Note: the PDK is modified. The flow below ran on IHP SG13G2 with a modified .lib file, in which the cells' delays, pin capacitances and power were randomly rescaled. The results are therefore not those of the original IHP SG13G2. The other PDK files (.lef, .gds, wire RC) are unchanged.

**src/rtl/mfsr_pkg.sv**
```systemverilog
// Shared definitions for the maximal-length shift-register counter:
// width limits, next-state source encoding and the per-width tap table.
package mfsr_pkg;

    localparam int unsigned MIN_WIDTH = 3;
    localparam int unsigned MAX_WIDTH = 16;

    typedef enum logic [1:0] {
        SRC_HOLD = 2'd0,
        SRC_STEP = 2'd1,
        SRC_LOAD = 2'd2,
        SRC_SEED = 2'd3
    } next_src_e;

    // Bit i set means state bit i feeds the XOR; the top bit is always a tap.
    function automatic logic [15:0] tap_mask(input int unsigned width);
        logic [15:0] mask;
        case (width)
            3:       mask = 16'h0006;
            4:       mask = 16'h000C;
            5:       mask = 16'h0014;
            6:       mask = 16'h0030;
            7:       mask = 16'h0060;
            8:       mask = 16'h00B8;
            9:       mask = 16'h0110;
            10:      mask = 16'h0240;
            11:      mask = 16'h0500;
            12:      mask = 16'h0829;
            13:      mask = 16'h100D;
            14:      mask = 16'h2015;
            15:      mask = 16'h6000;
            16:      mask = 16'hD008;
            default: mask = 16'h0000;
        endcase
        return mask;
    endfunction

endpackage

```
**src/rtl/mfsr_step.sv**
```systemverilog
// Combinational single step of the Fibonacci shift register, forward or inverse.
module mfsr_step
    import mfsr_pkg::*;
#(
    parameter int unsigned WIDTH = 9
) (
    input  logic             reverse_i,
    input  logic [WIDTH-1:0] state_i,
    output logic [WIDTH-1:0] state_o
);

    localparam logic [15:0]      TAPS_FULL = tap_mask(WIDTH);
    localparam logic [WIDTH-1:0] TAPS      = TAPS_FULL[WIDTH-1:0];

    logic w_fwd_fb;
    logic w_inv_top;

    assign w_fwd_fb = ^(state_i & TAPS);

    // Previous low bits are the current high bits, so the lost top bit is
    // recovered by removing the lower taps' contribution from the feedback.
    assign w_inv_top = state_i[0] ^ (^(state_i[WIDTH-1:1] & TAPS[WIDTH-2:0]));

    // Select forward or inverse next value.
    always_comb begin
        state_o = state_i;
        if (reverse_i) begin
            state_o = {w_inv_top, state_i[WIDTH-1:1]};
        end else begin
            state_o = {state_i[WIDTH-2:0], w_fwd_fb};
        end
    end

endmodule

```
**src/rtl/mfsr_counter.sv**
```systemverilog
// Maximal-length shift-register counter with load, bidirectional stepping,
// optional auto-reload at a terminal state and registered terminal-count flag.
module mfsr_counter
    import mfsr_pkg::*;
#(
    parameter int unsigned      WIDTH  = 9,
    parameter bit               RELOAD = 1'b1,
    parameter logic [WIDTH-1:0] SEED   = {{(WIDTH-1){1'b0}}, 1'b1}
) (
    input  logic             clock_i,
    input  logic             reset_i,
    input  logic             enable_i,
    input  logic             reverse_i,
    input  logic             load_i,
    input  logic [WIDTH-1:0] load_value_i,
    input  logic [WIDTH-1:0] terminal_i,
    output logic [WIDTH-1:0] count_o,
    output logic             tc_o,
    output logic             err_o
);

    generate
        if ((WIDTH < MIN_WIDTH) || (WIDTH > MAX_WIDTH)) begin : g_bad_width
            $error("mfsr_counter: WIDTH must be within 3..16");
        end
        if (SEED == {WIDTH{1'b0}}) begin : g_bad_seed
            $error("mfsr_counter: SEED must be non-zero");
        end
    endgenerate

    logic [WIDTH-1:0] r_count;
    logic             r_tc;
    logic             r_err;

    logic [WIDTH-1:0] w_step;
    logic [WIDTH-1:0] w_next;
    logic             w_load_zero;
    logic             w_at_term;
    logic             w_err_next;
    next_src_e        w_src;

    mfsr_step #(
        .WIDTH(WIDTH)
    ) u_step (
        .reverse_i(reverse_i),
        .state_i  (r_count),
        .state_o  (w_step)
    );

    assign w_load_zero = (load_value_i == {WIDTH{1'b0}});
    assign w_at_term   = (r_count == terminal_i);

    // Choose where the next state comes from; a zero load value always
    // diverts to SEED so the all-zero lock-up state is unreachable.
    always_comb begin
        w_src = SRC_HOLD;
        if (load_i) begin
            w_src = w_load_zero ? SRC_SEED : SRC_LOAD;
        end else if (enable_i) begin
            if (RELOAD && w_at_term) begin
                w_src = w_load_zero ? SRC_SEED : SRC_LOAD;
            end else begin
                w_src = SRC_STEP;
            end
        end else begin
            w_src = SRC_HOLD;
        end
    end

    // Form the next state value and the error pulse.
    always_comb begin
        w_next = r_count;
        case (w_src)
            SRC_HOLD: w_next = r_count;
            SRC_STEP: w_next = w_step;
            SRC_LOAD: w_next = load_value_i;
            SRC_SEED: w_next = SEED;
            default:  w_next = SEED;
        endcase
        w_err_next = (w_src == SRC_SEED);
    end

    // State, terminal flag and error registers; tc tracks the value being loaded.
    always_ff @(posedge clock_i) begin
        if (reset_i) begin
            r_count <= SEED;
            r_tc    <= (SEED == terminal_i);
            r_err   <= 1'b0;
        end else begin
            r_count <= w_next;
            r_tc    <= (w_next == terminal_i);
            r_err   <= w_err_next;
        end
    end

    assign count_o = r_count;
    assign tc_o    = r_tc;
    assign err_o   = r_err;

endmodule
```
**config.mk**
```make
export PLATFORM = ihp-sg13g2
export DESIGN_NAME = mfsr_counter
export DESIGN_NICKNAME = d
export VERILOG_FILES = /design/src/rtl/mfsr_pkg.sv /design/src/rtl/mfsr_step.sv /design/src/rtl/mfsr_counter.sv
export SDC_FILE = /design/constraint.sdc
export NUM_CORES = 1
export LEC_CHECK = 0
export ABC_AREA = 1
export CAP_MARGIN = 10
export CORE_MARGIN = 25
export CORE_UTILIZATION = 40
export DETAILED_ROUTE_END_ITERATION = 8
export DONT_BUFFER_PORTS = 1
export GPL_TIMING_DRIVEN = 0
export LIB_FILES = /design/modified/sg13g2_stdcell_typ_1p20V_25C.lib
export PLACE_DENSITY = 0.53
export RECOVER_POWER = 100
export SETUP_SLACK_MARGIN = 0.02
export SLEW_MARGIN = 10
export SYNTH_ARGS = -nofsm -noshare
export SYNTH_HDL_FRONTEND = slang
export SYNTH_SLANG_ARGS = --single-unit
```
**constraint.sdc**
```tcl
create_clock -name clock_i -period 1.5 [get_ports clock_i]
set_input_delay 0.375 -clock clock_i [delete_from_list [all_inputs] [get_ports clock_i]]
set_output_delay 0.375 -clock clock_i [all_outputs]
set_load 0.03 [all_outputs]
```
**ihp-sg13g2_excerpts/config.mk**
```make
# From ihp-sg13g2/config.mk (excerpt)
# The design's config.mk overrides what is set with ?=.
export DONT_USE_CELLS += \
sg13g2_lgcp_1 \
sg13g2_sighold \
sg13g2_slgcp_1 \
sg13g2_dfrbp_2
export CORE_MARGIN ?= 17.5
export PLACE_DENSITY ?= 0.65
export MIN_ROUTING_LAYER    ?= Metal2
export MAX_ROUTING_LAYER    ?= Metal5
```
**ihp-sg13g2_excerpts/tech.lef**
```lef
# From ihp-sg13g2/lef/sg13g2_tech.lef (excerpt)
LAYER Metal2
  TYPE ROUTING ;
  DIRECTION VERTICAL ;
  PITCH 0.48 ;
  WIDTH 0.20 ;
END Metal2
LAYER Metal3
  TYPE ROUTING ;
  DIRECTION HORIZONTAL ;
  PITCH 0.42 ;
  WIDTH 0.20 ;
END Metal3
LAYER Metal4
  TYPE ROUTING ;
  DIRECTION VERTICAL ;
  PITCH 0.48 ;
  WIDTH 0.20 ;
END Metal4
LAYER Metal5
  TYPE ROUTING ;
  DIRECTION HORIZONTAL ;
  PITCH 0.42 ;
  WIDTH 0.20 ;
END Metal5
# From ihp-sg13g2/lef/sg13g2_stdcell.lef (excerpt)
SITE CoreSite
  CLASS CORE ;
  SIZE 0.48 BY 3.78 ;
END CoreSite
```
**ihp-sg13g2_excerpts/setRC.tcl**
```tcl
# From ihp-sg13g2/setRC.tcl (excerpt)
# Resistance in kohm and capacitance in pF, per um of wire. Final timing uses extracted values instead.
set_layer_rc -layer Metal2 -resistance 2.53519E-03 -capacitance 1.69121E-04
set_layer_rc -layer Metal3 -resistance 1.54329E-03 -capacitance 1.82832E-04
set_layer_rc -layer Metal4 -resistance 6.31424E-04 -capacitance 1.66454E-04
set_layer_rc -layer Metal5 -resistance 6.84051E-04 -capacitance 8.57431E-05
set_wire_rc -signal -resistance 2.07259E-03 -capacitance 1.73072E-04
set_wire_rc -clock -resistance 2.48603E-03 -capacitance 1.44812E-04
```
**ihp-sg13g2_excerpts/modified/cells.lib**
```liberty
/* modified .lib (not the original values) */
/* Excerpt of the modified library that the flow read. It holds, for a selection of cell families,
   the type with the most total area after synthesis (run 1). It also covers part of the worst setup
   path after layout (run 1). Some of that path's arcs have their delay table, with only the index
   points near the path's slews and loads. Of an arc's conditions, only those that set its delay on
   the path are kept. The other tables are samples, cut to their first index points. Everything else
   is left out. */
/* /design/modified/sg13g2_stdcell_typ_1p20V_25C.lib (modified) */
library (sg13g2_stdcell_typ_1p20V_25C) {
  delay_model : table_lookup;
  capacitive_load_unit (1,pf);
  leakage_power_unit : "1pW";
  time_unit : "1ns";
  voltage_unit : "1V";
  input_threshold_pct_fall : 50;
  input_threshold_pct_rise : 50;
  nom_voltage : 1.2;
  output_threshold_pct_fall : 50;
  output_threshold_pct_rise : 50;
  slew_lower_threshold_pct_fall : 20;
  slew_lower_threshold_pct_rise : 20;
  slew_upper_threshold_pct_fall : 80;
  slew_upper_threshold_pct_rise : 80;
  power_lut_template (POWER_7x7ds1) {
    variable_1 : input_transition_time;
    variable_2 : total_output_net_capacitance;
  }
  lu_table_template (TIMING_DELAY_7x7ds1) {
    variable_1 : input_net_transition;
    variable_2 : total_output_net_capacitance;
  }
  power_lut_template (passive_POWER_7x1ds1) {
    variable_1 : input_transition_time;
  }
  cell (sg13g2_a21oi_1) {
    area : 9.072;
    cell_leakage_power : 46.9356;
    pin (Y) {
      direction : "output";
      function : "!((A1*A2)+B1)";
      timing () {
        related_pin : "A1";
        timing_sense : negative_unate;
        timing_type : combinational;
        cell_rise (TIMING_DELAY_7x7ds1) {
          index_1 ("0.0186, 0.0966");
          index_2 ("0.001, 0.0234, 0.039");
          values ( \
            "0.0408119, 0.155472, 0.2338", \
            "0.0632036, 0.183711, 0.262409" \
          );
        }
      }
    }
    pin (A1) {
      direction : "input";
      capacitance : 0.00259197;
    }
    pin (A2) {
      direction : "input";
      capacitance : 0.00262256;
    }
    pin (B1) {
      direction : "input";
      capacitance : 0.00247533;
    }
  }
  cell (sg13g2_buf_1) {
    area : 7.2576;
    cell_leakage_power : 52.9522;
    pin (X) {
      direction : "output";
      function : "A";
      timing () {
        related_pin : "A";
        timing_sense : positive_unate;
        timing_type : combinational;
        cell_rise (TIMING_DELAY_7x7ds1) {
          index_1 ("0.0186, 0.0966");
          index_2 ("0.001, 0.0234, 0.039");
          values ( \
            "0.0412517, 0.0957114, 0.13188", \
            "0.0688687, 0.123859, 0.160086" \
          );
        }
      }
    }
    pin (A) {
      direction : "input";
      capacitance : 0.00201442;
    }
  }
  cell (sg13g2_dfrbpq_1) {
    area : 48.9888;
    cell_leakage_power : 331.835;
    pin (Q) {
      direction : "output";
      function : "IQ";
      timing () {
        related_pin : "CLK";
        timing_sense : non_unate;
        timing_type : rising_edge;
        cell_rise (TIMING_DELAY_7x7ds1) {
          index_1 ("0.0186, 0.0966");
          index_2 ("0.039, 0.0648, 0.108");
          values ( \
            "0.241034, 0.306435, 0.415218", \
            "0.275852, 0.340928, 0.449783" \
          );
        }
      }
    }
    pin (CLK) {
      direction : "input";
      capacitance : 0.00216035;
      internal_power () {
        rise_power (passive_POWER_7x1ds1) {
          index_1 ("0.0186, 0.0966, 0.174");
          values ( \
            "0.0127038, 0.0122596, 0.0122899" \
          );
        }
      }
    }
    pin (D) {
      direction : "input";
      capacitance : 0.0011073;
    }
    pin (RESET_B) {
      direction : "input";
      capacitance : 0.00396759;
    }
    ff (IQ,IQN) {
      clear : "RESET_B'";
      clocked_on : "CLK";
      next_state : "D";
    }
  }
  cell (sg13g2_inv_1) {
    area : 5.4432;
    cell_leakage_power : 34.6518;
    pin (Y) {
      direction : "output";
      function : "!(A)";
      timing () {
        related_pin : "A";
        timing_sense : negative_unate;
        timing_type : combinational;
        cell_rise (TIMING_DELAY_7x7ds1) {
          index_1 ("0.0186, 0.0966, 0.174, 0.3294");
          index_2 ("0.001, 0.0234");
          values ( \
            "0.0189195, 0.0781051", \
            "0.0366467, 0.117189", \
            "0.0455026, 0.148148", \
            "0.056534, 0.19604" \
          );
        }
      }
    }
    pin (A) {
      direction : "input";
      capacitance : 0.00332624;
    }
  }
  cell (sg13g2_nand2_1) {
    area : 7.2576;
    cell_leakage_power : 38.9979;
    pin (Y) {
      direction : "output";
      function : "!(A*B)";
      timing () {
        related_pin : "B";
        timing_sense : negative_unate;
        timing_type : combinational;
        cell_fall (TIMING_DELAY_7x7ds1) {
          index_1 ("0.0186, 0.0966, 0.174");
          index_2 ("0.001, 0.0234, 0.039");
          values ( \
            "0.0329572, 0.120485, 0.180347", \
            "0.0561127, 0.155156, 0.215756", \
            "0.0695329, 0.184577, 0.248162" \
          );
        }
      }
    }
    pin (A) {
      direction : "input";
      capacitance : 0.00259734;
    }
    pin (B) {
      direction : "input";
      capacitance : 0.00268031;
    }
  }
  cell (sg13g2_nor2_1) {
    area : 7.2576;
    cell_leakage_power : 59.7049;
    pin (Y) {
      direction : "output";
      function : "!(A+B)";
      internal_power () {
        related_pin : "B";
        rise_power (POWER_7x7ds1) {
          index_1 ("0.0186, 0.0966, 0.174");
          index_2 ("0.001, 0.0234");
          values ( \
            "0.00225438, 0.00267604", \
            "0.00217019, 0.00242041", \
            "0.00232571, 0.00239808" \
          );
        }
      }
    }
    pin (A) {
      direction : "input";
      capacitance : 0.00301027;
    }
    pin (B) {
      direction : "input";
      capacitance : 0.00288987;
    }
  }
  cell (sg13g2_nor3_2) {
    area : 16.3296;
    pin (Y) {
      direction : "output";
      function : "!(A+B+C)";
      timing () {
        related_pin : "C";
        timing_sense : negative_unate;
        timing_type : combinational;
        cell_rise (TIMING_DELAY_7x7ds1) {
          index_1 ("0.0186, 0.0966");
          index_2 ("0.001, 0.0468, 0.078");
          values ( \
            "0.0370383, 0.202821, 0.312607", \
            "0.0556219, 0.226271, 0.336631" \
          );
        }
      }
    }
    pin (A) {
      direction : "input";
      capacitance : 0.00570209;
    }
    pin (B) {
      direction : "input";
      capacitance : 0.00569428;
    }
    pin (C) {
      direction : "input";
      capacitance : 0.00551613;
    }
  }
  cell (sg13g2_o21ai_1) {
    area : 9.072;
    cell_leakage_power : 84.8488;
    pin (Y) {
      direction : "output";
      function : "!((A1+A2)*B1)";
      timing () {
        related_pin : "B1";
        timing_sense : negative_unate;
        timing_type : combinational;
        when : "(!A1 * A2)";
        cell_fall (TIMING_DELAY_7x7ds1) {
          index_1 ("0.0186, 0.0966");
          index_2 ("0.001, 0.0234");
          values ( \
            "0.0161822, 0.0664731", \
            "0.0271989, 0.0873996" \
          );
        }
      }
      internal_power () {
        related_pin : "B1";
        rise_power (POWER_7x7ds1) {
          index_1 ("0.0186, 0.0966, 0.174");
          index_2 ("0.001, 0.0234, 0.039");
          values ( \
            "0.00226124, 0.00294696, 0.00293678", \
            "0.00205646, 0.00263182, 0.00268385", \
            "0.00225444, 0.00243867, 0.00262073" \
          );
        }
      }
    }
    pin (A1) {
      direction : "input";
      capacitance : 0.00286582;
    }
    pin (A2) {
      direction : "input";
      capacitance : 0.00283951;
    }
    pin (B1) {
      direction : "input";
      capacitance : 0.00272819;
    }
  }
  cell (sg13g2_tiehi) {
    area : 7.2576;
    cell_leakage_power : 45.2916;
    pin (L_HI) {
      direction : "output";
      function : "1";
    }
  }
  cell (sg13g2_xnor2_1) {
    area : 14.5152;
    cell_leakage_power : 87.6452;
    pin (Y) {
      direction : "output";
      function : "!(A^B)";
    }
    pin (A) {
      direction : "input";
      capacitance : 0.00500339;
    }
    pin (B) {
      direction : "input";
      capacitance : 0.0045286;
    }
  }
  cell (sg13g2_xor2_1) {
    area : 14.5152;
    pin (X) {
      direction : "output";
      function : "(A^B)";
      timing () {
        related_pin : "B";
        timing_sense : non_unate;
        timing_type : combinational;
        cell_fall (TIMING_DELAY_7x7ds1) {
          index_1 ("0.0186, 0.0966");
          index_2 ("0.001, 0.0234");
          values ( \
            "0.0265499, 0.0912227", \
            "0.0465206, 0.119768" \
          );
        }
      }
    }
    pin (A) {
      direction : "input";
      capacitance : 0.00511329;
    }
    pin (B) {
      direction : "input";
      capacitance : 0.00457069;
    }
  }
}
```
Results with the modified .lib:
Cells and area after synthesis (run 1), for the excerpt's cell types:

Instances and area
* dfrbpq_1: number 11, area of all instances 538.9 um2
* o21ai_1: number 25, area of all instances 226.8 um2
* nor2_1: number 21, area of all instances 152.4 um2
* xnor2_1: number 8, area of all instances 116.1 um2
* inv_1: number 20, area of all instances 108.9 um2
* nand2_1: number 14, area of all instances 101.6 um2
* xor2_1: number 6, area of all instances 87.1 um2
* a21oi_1: number 7, area of all instances 63.5 um2
* nor3_2: number 3, area of all instances 49.0 um2
* buf_1: number 1, area of all instances 7.3 um2
* tiehi: number 1, area of all instances 7.3 um2
* types not in the excerpt (9): number 26, area of all instances 252.2 um2
* total: number 143, area of all instances 1711.0 um2

Worst setup path after layout (run 1), arc by arc:

Extracted parasitics: loads include the wires, and delays are computed at the effective capacitance, not at the whole load.

* path kind: reg-to-reg
* launch clock arrival: 0.1255 ns

Arc by arc
* dfrbpq_1: arc CLK to Q, edges rise to rise, input wire delay 0.0000 ns, input transition 0.0451 ns, fanout 5, output load 0.0632 pF, cell delay 0.3139 ns, output arrival 0.4393 ns
* inv_4: arc A to Y, edges rise to fall, input wire delay 0.0002 ns, input transition 0.2363 ns, fanout 3, output load 0.0107 pF, cell delay 0.0527 ns, output arrival 0.4923 ns
* nand2_1: arc A to Y, edges fall to rise, input wire delay 0.0001 ns, input transition 0.0401 ns, fanout 1, output load 0.0034 pF, cell delay 0.0338 ns, output arrival 0.5261 ns
* o21ai_1: arc B1 to Y, edges rise to fall, input wire delay 0.0000 ns, input transition 0.0260 ns, fanout 1, output load 0.0059 pF, cell delay 0.0285 ns, output arrival 0.5546 ns
* nor2_1: arc A to Y, edges fall to rise, input wire delay 0.0001 ns, input transition 0.0302 ns, fanout 1, output load 0.0037 pF, cell delay 0.0491 ns, output arrival 0.6038 ns
* nand2_1: arc B to Y, edges rise to fall, input wire delay 0.0000 ns, input transition 0.0406 ns, fanout 1, output load 0.0044 pF, cell delay 0.0534 ns, output arrival 0.6572 ns
* o21ai_1: arc A1 to Y, edges fall to rise, input wire delay 0.0001 ns, input transition 0.0417 ns, fanout 3, output load 0.0183 pF, cell delay 0.1043 ns, output arrival 0.7616 ns
* nand2_2: arc A to Y, edges rise to fall, input wire delay 0.0001 ns, input transition 0.1102 ns, fanout 8, output load 0.0382 pF, cell delay 0.1428 ns, output arrival 0.9046 ns
* inv_1: arc A to Y, edges fall to rise, input wire delay 0.0008 ns, input transition 0.1284 ns, fanout 2, output load 0.0099 pF, cell delay 0.0760 ns, output arrival 0.9813 ns
* nand2_2: arc A to Y, edges rise to fall, input wire delay 0.0001 ns, input transition 0.0608 ns, fanout 2, output load 0.0074 pF, cell delay 0.0515 ns, output arrival 1.0329 ns
* o21ai_1: arc A2 to Y, edges fall to rise, input wire delay 0.0000 ns, input transition 0.0433 ns, fanout 2, output load 0.0084 pF, cell delay 0.0638 ns, output arrival 1.0967 ns
* xor2_1: arc B to X, edges rise to fall, input wire delay 0.0001 ns, input transition 0.0616 ns, fanout 1, output load 0.0034 pF, cell delay 0.0449 ns, output arrival 1.1416 ns
* nor2_1: arc A to Y, edges fall to rise, input wire delay 0.0000 ns, input transition 0.0323 ns, fanout 1, output load 0.0066 pF, cell delay 0.0634 ns, output arrival 1.2051 ns
* nand2_2: arc A to Y, edges rise to fall, input wire delay 0.0001 ns, input transition 0.0575 ns, fanout 1, output load 0.0121 pF, cell delay 0.0610 ns, output arrival 1.2662 ns
* nor3_2: arc C to Y, edges fall to rise, input wire delay 0.0002 ns, input transition 0.0491 ns, fanout 1, output load 0.0023 pF, cell delay 0.0489 ns, output arrival 1.3153 ns

* arrival: 1.3153 ns
* data required time: 1.5190 ns
* path slack: 0.2037 ns

Results with the modified .lib:
==> flow_metrics.py, run 1 <==
metrics = {
    "placed_design": {
        "place_congestion": 0.480,
        "placement.io_buffers": 0,
        "detailedPlace.worstSlack_ns": 0.184,
        "dp_hpwl_um": 3460,
    },
    "floorplanning": {
        "initial_utilization_pct": 43.7,
        "die_area_mm2": 0.0133,
        "floorplan.tapcells": 0,
        "placementRows": 16,
        "core_area_mm2": 0.00392,
        "boundaryPins": 34,
        "dieWidth_um": 115,
        "die_h_um": 115,
    },
    "detailed_routing": {
        "metal2_layer_wirelength_in_the_final_routing_um": 2050,
        "detail_routed_net_length_per_standard_cell_um": 25.0,
        "detail_route.first_pass.iterations": 5,
        "detailroute.wirelength.metal4_um": 64,
        "ant_nets": 0,
        "detailedRoute.firstIterationViolations": 75,
        "viasPerCell": 5.54,
        "vias": 881,
        "routed-wl-metal3_um": 1860,
        "post-route-drc-count": 0,
        "wirelength_routed_um": 3980,
    },
    "power": {
        "power.static_leakage_nw": 98.2,
        "p_total_mw": 0.711,
        "power_density_mw_per_mm2": 388,
        "vdd.ir_drop.worst_uv": 4960,
    },
    "clock_network": {
        "clock_tree.htree_level_count": 1,
        "cts_num_sinks": 11,
        "ctsResizeCount": 0,
        "cts_hold_bufs": 0,
        "clock-root-buffer": "sg13g2_buf_2",
        "cts_buffers": 3,
        "clock_latency_ns": 0.13,
        "register_clock_pin_slew_on_the_reported_worst_setup_and_hold_paths_ns": 0.05,
        "clk_path_buf_depth": 2,
        "cts_setup_buffers": 0,
        "tritoncts": "built",
    },
    "worst_setup_path": {
        "timing_worst_setup_path_type": "reg2reg",
        "endpoint_kind": "flip-flop",
        "critical_path_peak_fanout": 8,
        "cp_data_arrival_time_ns": 1.32,
        "worstPathRequired_ns": 1.52,
        "timing.critical_path.from_type": "flip-flop",
    },
    "cells_and_area": {
        "mostFrequentLayoutCell": "sg13g2_o21ai_1",
        "most-common-layout-cells": "25 x sg13g2_o21ai_1, 21 x sg13g2_inv_1, 21 x sg13g2_nor2_1",
        "final_nets": 183,
        "insertedDiodeCount": 0,
        "drive_gt1_share_pct": 11.9,
        "area_delta_synth_final_pct": 7.10,
        "nFillCells": 268,
    },
    "global_route": {
        "track_usage_pct": 4.24,
        "grt_antenna_before_repair": 0,
        "grt.overflow.total": 0,
        "grt_pass1_vias": 937,
        "first_pass_grt_wire_length_um": 6240,
        "grt_start_max_net_pins": 9,
    },
    "timing": {
        "timing.setup.tns_ns": 0,
        "hold_ws_ns": 0.335,
        "unrepaired_setup_endpoints_after_global_routing": "false",
        "drv_fanout": 0,
        "setup-violations-final": 0,
        "pnr_worst_setup_slack_ns": 0.204,
        "clock-skew-final_ns": 0.00370,
        "fin_crit_sh_pct": 86.4,
        "finalMaxSlewViolations": 0,
        "final_hold_viol_count": 0,
        "finalCriticalPeriod_ns": 1.30,
        "fmax_mhz": 771,
        "tightest_slew_ns": 0.250,
        "max-slew-margin-rel_pct": 90.0,
    },
    "worst_hold_path": {
        "worst_hold_class": "in2reg",
    },
    "logic_synthesis": {
        "cell_area_after_technology_mapping_mm2": 0.00171,
        "yosys.cell_types.count": 20,
        "compound_gate_portion_of_the_synthesized_area_pct": 17.7,
        "syn_avg_cell_area_um2": 12.0,
        "yosys-mux-area-fraction_pct": 0,
        "postSynthRegisterBits": 11,
        "synth-seq-area-share_pct": 31.5,
        "synth_comb_area_leader": "simple AND/OR/NAND/NOR gates",
        "synth.yosys.warnings": 1,
        "synth_simple_gate_area_share_pct": 28.1,
        "synth_xor_area_share_pct": 11.9,
        "synthesis.instances": 143,
    },
    "job": {
        "cap_violations": 0,
    },
    "run_status": {
        "status": "finished, final reports clean",
    },
}
-- state kept, by name, indices dropped and copies added (netlist names) --
signal,flops
count_o,9
err_o,1
tc_o,1
-- critical path, cell delays in order, from the launching register on --
cell             delay [ns]
sg13g2_dfrbpq_1        0.31
sg13g2_inv_4           0.05
sg13g2_nand2_1         0.03
sg13g2_o21ai_1         0.03
sg13g2_nor2_1          0.05
sg13g2_nand2_1         0.05
sg13g2_o21ai_1         0.10
sg13g2_nand2_2         0.14
sg13g2_inv_1           0.08
sg13g2_nand2_2         0.05
sg13g2_o21ai_1         0.06
sg13g2_xor2_1          0.04
sg13g2_nor2_1          0.06
sg13g2_nand2_2         0.06
sg13g2_nor3_2          0.05
-- metal layers --
metal	vias up	global-route usage [%]	part of all wire, %
Metal5	-	0	0
Metal4	0	0	1.6
Metal3	18	6.99	47
Metal2	386	10.3	52
Metal1	477	-	-
-- cells in the mapped netlist --
library cell | n | area, um^2
sg13g2_dfrbpq_1 | 11 | 539
sg13g2_nor2b_1 | 7 | 63.5
sg13g2_a21oi_1 | 7 | 63.5
sg13g2_nor2_2 | 2 | 21.8
sg13g2_inv_1 | 20 | 109
sg13g2_nor2_1 | 21 | 152
sg13g2_nor2b_2 | 1 | 12.7
sg13g2_nor3_2 | 3 | 49.0
sg13g2_nand2_1 | 14 | 102
sg13g2_nor4_1 | 1 | 10.9
sg13g2_xor2_1 | 6 | 87.1
sg13g2_nor3_1 | 4 | 36.3
sg13g2_a21o_1 | 1 | 12.7
sg13g2_inv_2 | 4 | 29.0
sg13g2_tiehi | 1 | 7.26
sg13g2_o21ai_1 | 25 | 227
sg13g2_inv_4 | 3 | 32.7
sg13g2_nand2_2 | 3 | 32.7
sg13g2_xnor2_1 | 8 | 116
sg13g2_buf_1 | 1 | 7.26
-- path summary, 6_finish.rpt --
check / start / end / depth (start not counted) / slack (ns)
min reg2reg: count_o[2]$_SDFF_PP0_ / count_o[2]$_SDFF_PP0_ / 4 / 0.45
min: load_value_i[5] / count_o[5]$_SDFF_PP0_ / 2 / 0.34
max reg2reg: count_o[4]$_SDFF_PP0_ / tc_o$_DFF_P_ / 14 / 0.20
max: count_o[4]$_SDFF_PP0_ / tc_o$_DFF_P_ / 14 / 0.20
-- metrics by stage --
step / cells / instance area, um^2 / utilization (%)
2_1_floorplan: 153 / 1780 / -
3_3_place_gp: 153 / 1780 / 45.5
3_5_place_dp: 155 / 1800 / 45.9
4_1_cts: 159 / 1830 / 46.8
5_1_grt: 159 / 1830 / 46.8
6_report: 159 / 1830 / 46.8
-- cells by family after synthesis --
group / after synthesis
buffers and inverters: 28
flip-flops: 11
XOR/XNOR: 14
other: 1
AND/OR/NAND/NOR: 56
AO/OA/AOI/OAI: 33
-- cell type report --
class	count	area (um^2)	share of cell area, %
plain buffers	1	7.26	0.396
clock buffers	4	36.3	1.98
inverters	27	169	9.21
multi-input cells	103	987	53.9
flip-flops and latches	11	539	29.4
tie cells	11	79.8	4.36
repair buffers	2	14.5	0.792
-- power breakdown --
part	internal, mW	switching (mW)	total, mW
registers	0.473	0.0285	0.501
clock network	0.0457	0.0537	0.0994
logic	0.0537	0.0565	0.110
total	0.572	0.139	0.711
Power figures use the tool's default switching activity.
==> inputs of run 2 (changes only) <==
Settings changed: ABC_AREA 1 to 0, CORE_AREA from default to 25 25 88 91, CORE_MARGIN 25 to default, CORE_UTILIZATION 40 to default, DIE_AREA from default to 0 0 113 116, PLACE_DENSITY 0.53 to 0.63.
Results with the modified .lib:
==> flow_metrics.py, run 2 <==
metrics = {
    "run_status": {
        "status": "finished, final reports clean",
    },
    "timing": {
        "fmax_mhz": 724,
        "unrepaired_setup_endpoints_after_global_routing": "false",
        "clock-skew-final_ns": 0.00427,
        "tightest_slew_ns": 0.271,
        "setup-violations-final": 0,
        "hold_ws_ns": 0.351,
        "max-slew-margin-rel_pct": 89.2,
        "finalMaxSlewViolations": 0,
        "fin_crit_sh_pct": 92.1,
        "drv_fanout": 0,
        "timing.setup.tns_ns": 0,
        "final_hold_viol_count": 0,
        "finalCriticalPeriod_ns": 1.38,
    },
    "placed_design": {
        "place_congestion": 0.500,
        "dp_hpwl_um": 4230,
        "dpl_cell_area_mm2": 0.00204,
        "placement.io_buffers": 0,
    },
    "cells_and_area": {
        "largest_register_ff_count": 9,
        "most-common-layout-cells": "17 x sg13g2_nor2_1, 16 x sg13g2_xnor2_1, 13 x sg13g2_buf_1",
        "drive_gt1_share_pct": 11.5,
        "area_delta_synth_final_pct": 10.8,
        "insertedDiodeCount": 0,
        "final_area_mm2": 0.00215,
        "mostFrequentLayoutCell": "sg13g2_nor2_1",
        "final_nets": 198,
    },
    "global_route": {
        "grt_pass1_vias": 1087,
        "track_usage_pct": 5.23,
        "grt_start_max_net_pins": 9,
        "grt_antenna_before_repair": 0,
        "grt.overflow.total": 0,
        "first_pass_grt_wire_length_um": 7450,
    },
    "logic_synthesis": {
        "yosys.cell_types.count": 32,
        "synth.largest_area_cell": "sg13g2_dfrbpq_1",
        "synth.yosys.warnings": 1,
        "syn_avg_cell_area_um2": 13.1,
        "cell_area_after_technology_mapping_mm2": 0.00194,
        "postSynthRegisterBits": 11,
        "synth-seq-area-share_pct": 27.8,
        "synth.top_cells.by_area": "sg13g2_dfrbpq_1 28%, sg13g2_xnor2_1 12%, sg13g2_nor2_1 6.4%, sg13g2_nor3_1 4.7%, sg13g2_o21ai_1 4.7%",
        "synth_top_area_share_pct": 27.8,
        "synth-main-ff-cell": "sg13g2_dfrbpq_1",
        "yosysMostFrequentCell": "sg13g2_nor2_1",
        "synthesis.instances": 148,
        "ys_top_cells_by_count": "17 x sg13g2_nor2_1, 16 x sg13g2_xnor2_1, 11 x sg13g2_dfrbpq_1, 11 x sg13g2_inv_1",
    },
    "job": {
        "cap_violations": 0,
    },
    "power": {
        "clock_power_share_pct": 12.7,
        "cellInternalPower_mw": 0.618,
        "power.static_leakage_nw": 85.8,
        "share_comb_of_total_power_pct": 21.5,
        "p_sw_mw": 0.178,
        "power_density_mw_per_mm2": 370,
        "power_frac_seq_pct": 65.9,
        "sw_frac_of_total_pct": 22.3,
        "vdd.ir_drop.worst_uv": 2850,
    },
    "worst_setup_path": {
        "timing.critical_path.from_type": "flip-flop",
        "timing_worst_setup_path_type": "reg2reg",
        "rrSetupSlack_ns": 0.12,
        "worstPathRequired_ns": 1.51,
        "endpoint_kind": "flip-flop",
        "cp_data_arrival_time_ns": 1.39,
        "critical_path_peak_fanout": 6,
    },
    "detailed_routing": {
        "post-route-drc-count": 0,
        "detail_routed_net_length_per_standard_cell_um": 29.0,
        "wirelength_routed_um": 5040,
        "vias": 1115,
        "viasPerCell": 6.41,
        "detail_route.first_pass.iterations": 4,
        "detailedRoute.firstIterationViolations": 99,
        "ant_nets": 0,
        "detailroute.wirelength.metal4_um": 127,
        "routed-wl-metal3_um": 2160,
        "metal2_layer_wirelength_in_the_final_routing_um": 2760,
    },
    "floorplanning": {
        "dieWidth_um": 113,
        "die_area_mm2": 0.0131,
        "initial_utilization_pct": 48.4,
        "die_h_um": 116,
        "boundaryPins": 34,
        "floorplan.tapcells": 0,
        "core_area_mm2": 0.00401,
        "placementRows": 17,
    },
    "clock_network": {
        "clock-root-buffer": "sg13g2_buf_2",
        "clk_path_buf_depth": 2,
        "cts_hold_bufs": 0,
        "clock_tree.htree_level_count": 1,
        "tritoncts": "built",
        "clock_latency_ns": 0.13,
        "cts_buffers": 3,
        "cts_num_sinks": 11,
        "register_clock_pin_slew_on_the_reported_worst_setup_and_hold_paths_ns": 0.05,
    },
    "worst_hold_path": {
        "worst_hold_class": "in2reg",
    },
}
-- run 2: changes by cell type after synthesis, moves of 6 or more --
cell / change
sg13g2_o21ai_1: -15
sg13g2_inv_1: -9
sg13g2_xnor2_1: +8
sg13g2_nand3_1: +7
sg13g2_a221oi_1: +6
sg13g2_nor3_1: +6
-- run 2: final timing paths --
check,cells past startpoint,endpoint,from
setup / recovery,8,tc_o$_DFF_P_,count_o[8]$_SDFF_PP0_
hold / removal,3,err_o$_SDFF_PP0_,load_value_i[0]
setup reg to reg,8,tc_o$_DFF_P_,count_o[8]$_SDFF_PP0_
hold reg to reg,4,count_o[2]$_SDFF_PP0_,count_o[2]$_SDFF_PP0_
-- run 2: kinds of logic after synthesis --
kind of cell | share of synthesized area [%]
compound gates | 15.4
buf+inv | 5.42
simple gates | 35.4
mux | 2.90
xor+xnor | 12.7
other cells | 0.374
flops | 27.8
-- run 2: worst max-delay path, cell delays in order (launching register included) --
cell and delay, ns:
sg13g2_dfrbpq_1 0.32, sg13g2_xnor2_1 0.11, sg13g2_and2_2 0.11, sg13g2_nand3_1 0.11
sg13g2_buf_2 0.10, sg13g2_a221oi_1 0.18, sg13g2_xnor2_1 0.09, sg13g2_nand4_1 0.14
sg13g2_nor4_2 0.12
-- run 2: cell type report --
cell class	count	area, um^2
tie	11	79.8
inverter	11	59.9
timing repair buffer	12	90.7
sequential	11	552
fill	266	1860
clock buffer	4	36.3
multi-input combinational	121	1290
buffer	4	45.4
-- run 2: repair_timing --
item	CTS	global route
setup endpoints to repair	1	1
setup buffers	0	8
pin swaps	0	3
cloned	0	0
resized for setup	3	5
-- run 2: metal layers --
| layer | global-route usage [%] | up-vias | share of wire, % |
|---|---|---|---|
| Metal5 | 0 | - | 0 |
| Metal4 | 0 | 0 | 2.5 |
| Metal2 | 13.3 | 516 | 55 |
| Metal1 | - | 574 | - |
| Metal3 | 8.15 | 25 | 43 |
-- run 2: power groups by stage --
stage	Clock (mW)	Combinational (mW)	Sequential [mW]
4_1_cts	0.106	0.164	0.522
5_1_grt	0.119	0.186	0.527
2_1_floorplan	0	0.134	0.515
3_3_place_gp	0	0.160	0.526
3_5_place_dp	0	0.163	0.526
6_report	0.101	0.171	0.524
-- run 2: through the flow --
stage / power (mW) / std cells / util [%] / worst slack [ns]
floorplan: 0.649 / 158 / - / 0.141
global placement: 0.686 / 158 / 50.2 / -0.0710
detailed placement: 0.689 / 162 / 51.0 / -0.0437
CTS: 0.792 / 166 / 52.0 / 0.0205
global route: 0.833 / 174 / 53.7 / 0.0167
finish: 0.796 / 174 / 53.7 / 0.119
==> inputs of run 3 (changes only) <==
Settings changed: PLACE_DENSITY 0.63 to 0.75.
Clock period 1.5 ns to 1.2 ns, I/O delays scaled along.
Results with the modified .lib:
==> flow_metrics.py, run 3 (same netlist as run 2, synthesis figures left out) <==
metrics = {
    "run_status": {
        "status": "finished with violations",
        "violations": "negative setup slack",
    },
    "job": {
        "cap_violations": 0,
    },
    "clock_network": {
        "cts_hold_bufs": 0,
        "cts_buffers": 3,
        "clock-root-buffer": "sg13g2_buf_2",
        "clk_path_buf_depth": 2,
        "register_clock_pin_slew_on_the_reported_worst_setup_and_hold_paths_ns": 0.05,
        "cts_num_sinks": 11,
        "clock_tree.htree_level_count": 1,
        "tritoncts": "built",
        "clock_latency_ns": 0.13,
    },
    "global_route": {
        "grt_antenna_before_repair": 0,
        "grt_pass1_vias": 1092,
        "track_usage_pct": 5.39,
        "grt.overflow.total": 0,
        "grt_start_max_net_pins": 9,
        "first_pass_grt_wire_length_um": 7750,
    },
    "power": {
        "share_comb_of_total_power_pct": 22.7,
        "power_frac_seq_pct": 64.6,
        "power_density_mw_per_mm2": 452,
        "clock_power_share_pct": 12.7,
        "vdd.ir_drop.worst_uv": 2460,
        "sw_frac_of_total_pct": 22.7,
        "power.static_leakage_nw": 85.9,
        "cellInternalPower_mw": 0.785,
        "p_sw_mw": 0.231,
    },
    "timing": {
        "drv_fanout": 0,
        "fin_crit_sh_pct": 106,
        "fmax_mhz": 786,
        "pnr_worst_setup_slack_ns": -0.0720,
        "clock-skew-final_ns": 0.00403,
        "tightest_slew_ns": 0.175,
        "finalMaxSlewViolations": 0,
        "finalCriticalPeriod_ns": 1.27,
        "final_hold_viol_count": 0,
        "unrepaired_setup_endpoints_after_global_routing": "true",
        "max-slew-margin-rel_pct": 93.0,
        "setup-violations-final": 1,
    },
    "floorplanning": {
        "floorplan.tapcells": 0,
        "die_area_mm2": 0.0131,
        "placementRows": 17,
        "boundaryPins": 34,
        "dieWidth_um": 113,
        "die_h_um": 116,
        "initial_utilization_pct": 48.4,
        "core_area_mm2": 0.00401,
    },
    "worst_setup_path": {
        "worstPathRequired_ns": 1.22,
        "timing.critical_path.from_type": "flip-flop",
        "endpoint_kind": "flip-flop",
        "cp_data_arrival_time_ns": 1.29,
        "timing_worst_setup_path_type": "reg2reg",
        "critical_path_peak_fanout": 5,
    },
    "detailed_routing": {
        "wirelength_routed_um": 5140,
        "detail_routed_net_length_per_standard_cell_um": 28.4,
        "vias": 1229,
        "detailedRoute.firstIterationViolations": 163,
        "viasPerCell": 6.79,
        "post-route-drc-count": 0,
        "routed-wl-metal3_um": 1980,
        "highest_layer": "Metal5",
        "ant_nets": 0,
        "metal2_layer_wirelength_in_the_final_routing_um": 2680,
        "detail_route.first_pass.iterations": 4,
        "detailroute.wirelength.metal4_um": 475,
    },
    "placed_design": {
        "dpl_cell_area_mm2": 0.00204,
        "placedCellCount": 162,
        "dp_hpwl_um": 4080,
        "place_congestion": 0.503,
        "placement.io_buffers": 0,
    },
    "cells_and_area": {
        "final_area_mm2": 0.00225,
        "area_delta_synth_final_pct": 15.9,
        "drive_gt1_share_pct": 15.5,
        "insertedDiodeCount": 0,
        "post_layout_nonfiller_instances": 181,
        "final_nets": 205,
        "most-common-layout-cells": "17 x sg13g2_buf_1, 17 x sg13g2_nor2_1, 16 x sg13g2_xnor2_1",
        "final_core_util_pct": 56.1,
        "nFillCells": 241,
        "largest_register_ff_count": 9,
    },
    "worst_hold_path": {
        "worst_hold_class": "in2reg",
    },
}
-- run 3: per-stage QoR --
stage / power [mW] / TNS, ns / hold slack, ns / setup slack (ns)
2_1_floorplan: 0.811 / -0.0205 / 0.402 / -0.0205
3_3_place_gp: 0.854 / -0.296 / 0.416 / -0.266
3_5_place_dp: 0.860 / -0.299 / 0.417 / -0.269
4_1_cts: 1.02 / -0.0686 / 0.271 / -0.0686
5_1_grt: 1.06 / -0.175 / 0.265 / -0.175
6_report: 1.02 / -0.0720 / 0.278 / -0.0720
-- run 3: critical path: stages (launching register included) --
cell	delay, ns
sg13g2_dfrbpq_2	0.24
sg13g2_xnor2_1	0.11
sg13g2_and4_2	0.15
sg13g2_nand3_1	0.08
sg13g2_buf_4	0.09
sg13g2_a221oi_1	0.16
sg13g2_xnor2_1	0.08
sg13g2_nand3b_1	0.13
sg13g2_nor4_2	0.12
-- run 3: path summary, 6_finish.rpt --
kind	cells after the start	end	start	slack, ns
setup / recovery	8	tc_o$_DFF_P_	count_o[5]$_SDFF_PP0_	-0.07
hold / removal	3	err_o$_SDFF_PP0_	load_value_i[0]	0.28
setup reg to reg	8	tc_o$_DFF_P_	count_o[5]$_SDFF_PP0_	-0.07
hold reg to reg	4	count_o[2]$_SDFF_PP0_	count_o[2]$_SDFF_PP0_	0.43
-- run 3: final cells by class --
type	count	area, um^2	share of cell area [%]
Sequential cell	11	555	24.7
Clock buffer	4	36.3	1.61
Buffer	4	45.4	2.02
Timing Repair Buffer	19	169	7.50
Tie cell	11	79.8	3.55
Multi-Input combinational cell	121	1300	58.0
Inverter	11	59.9	2.66
-- run 3: power by group through the flow --
stage / clock network, mW / registers (mW) / logic [mW]
2_1_floorplan: 0 / 0.644 / 0.168
6_report: 0.129 / 0.657 / 0.230
3_5_place_dp: 0 / 0.657 / 0.204
4_1_cts: 0.135 / 0.658 / 0.223
3_3_place_gp: 0 / 0.657 / 0.197
5_1_grt: 0.149 / 0.660 / 0.251
-- run 3: metal layers --
layer | GRT usage (%) | up-vias
Metal5 | 0 | -
Metal4 | 0.211 | 2
Metal3 | 7.36 | 87
Metal2 | 14.8 | 552
Metal1 | - | 588
-- run 3: repair_timing --
item | CTS | global route
gates resized for setup | 9 | 2
pin swaps | 12 | 10
setup endpoints to repair | 3 | 3
setup buffers | 17 | 4
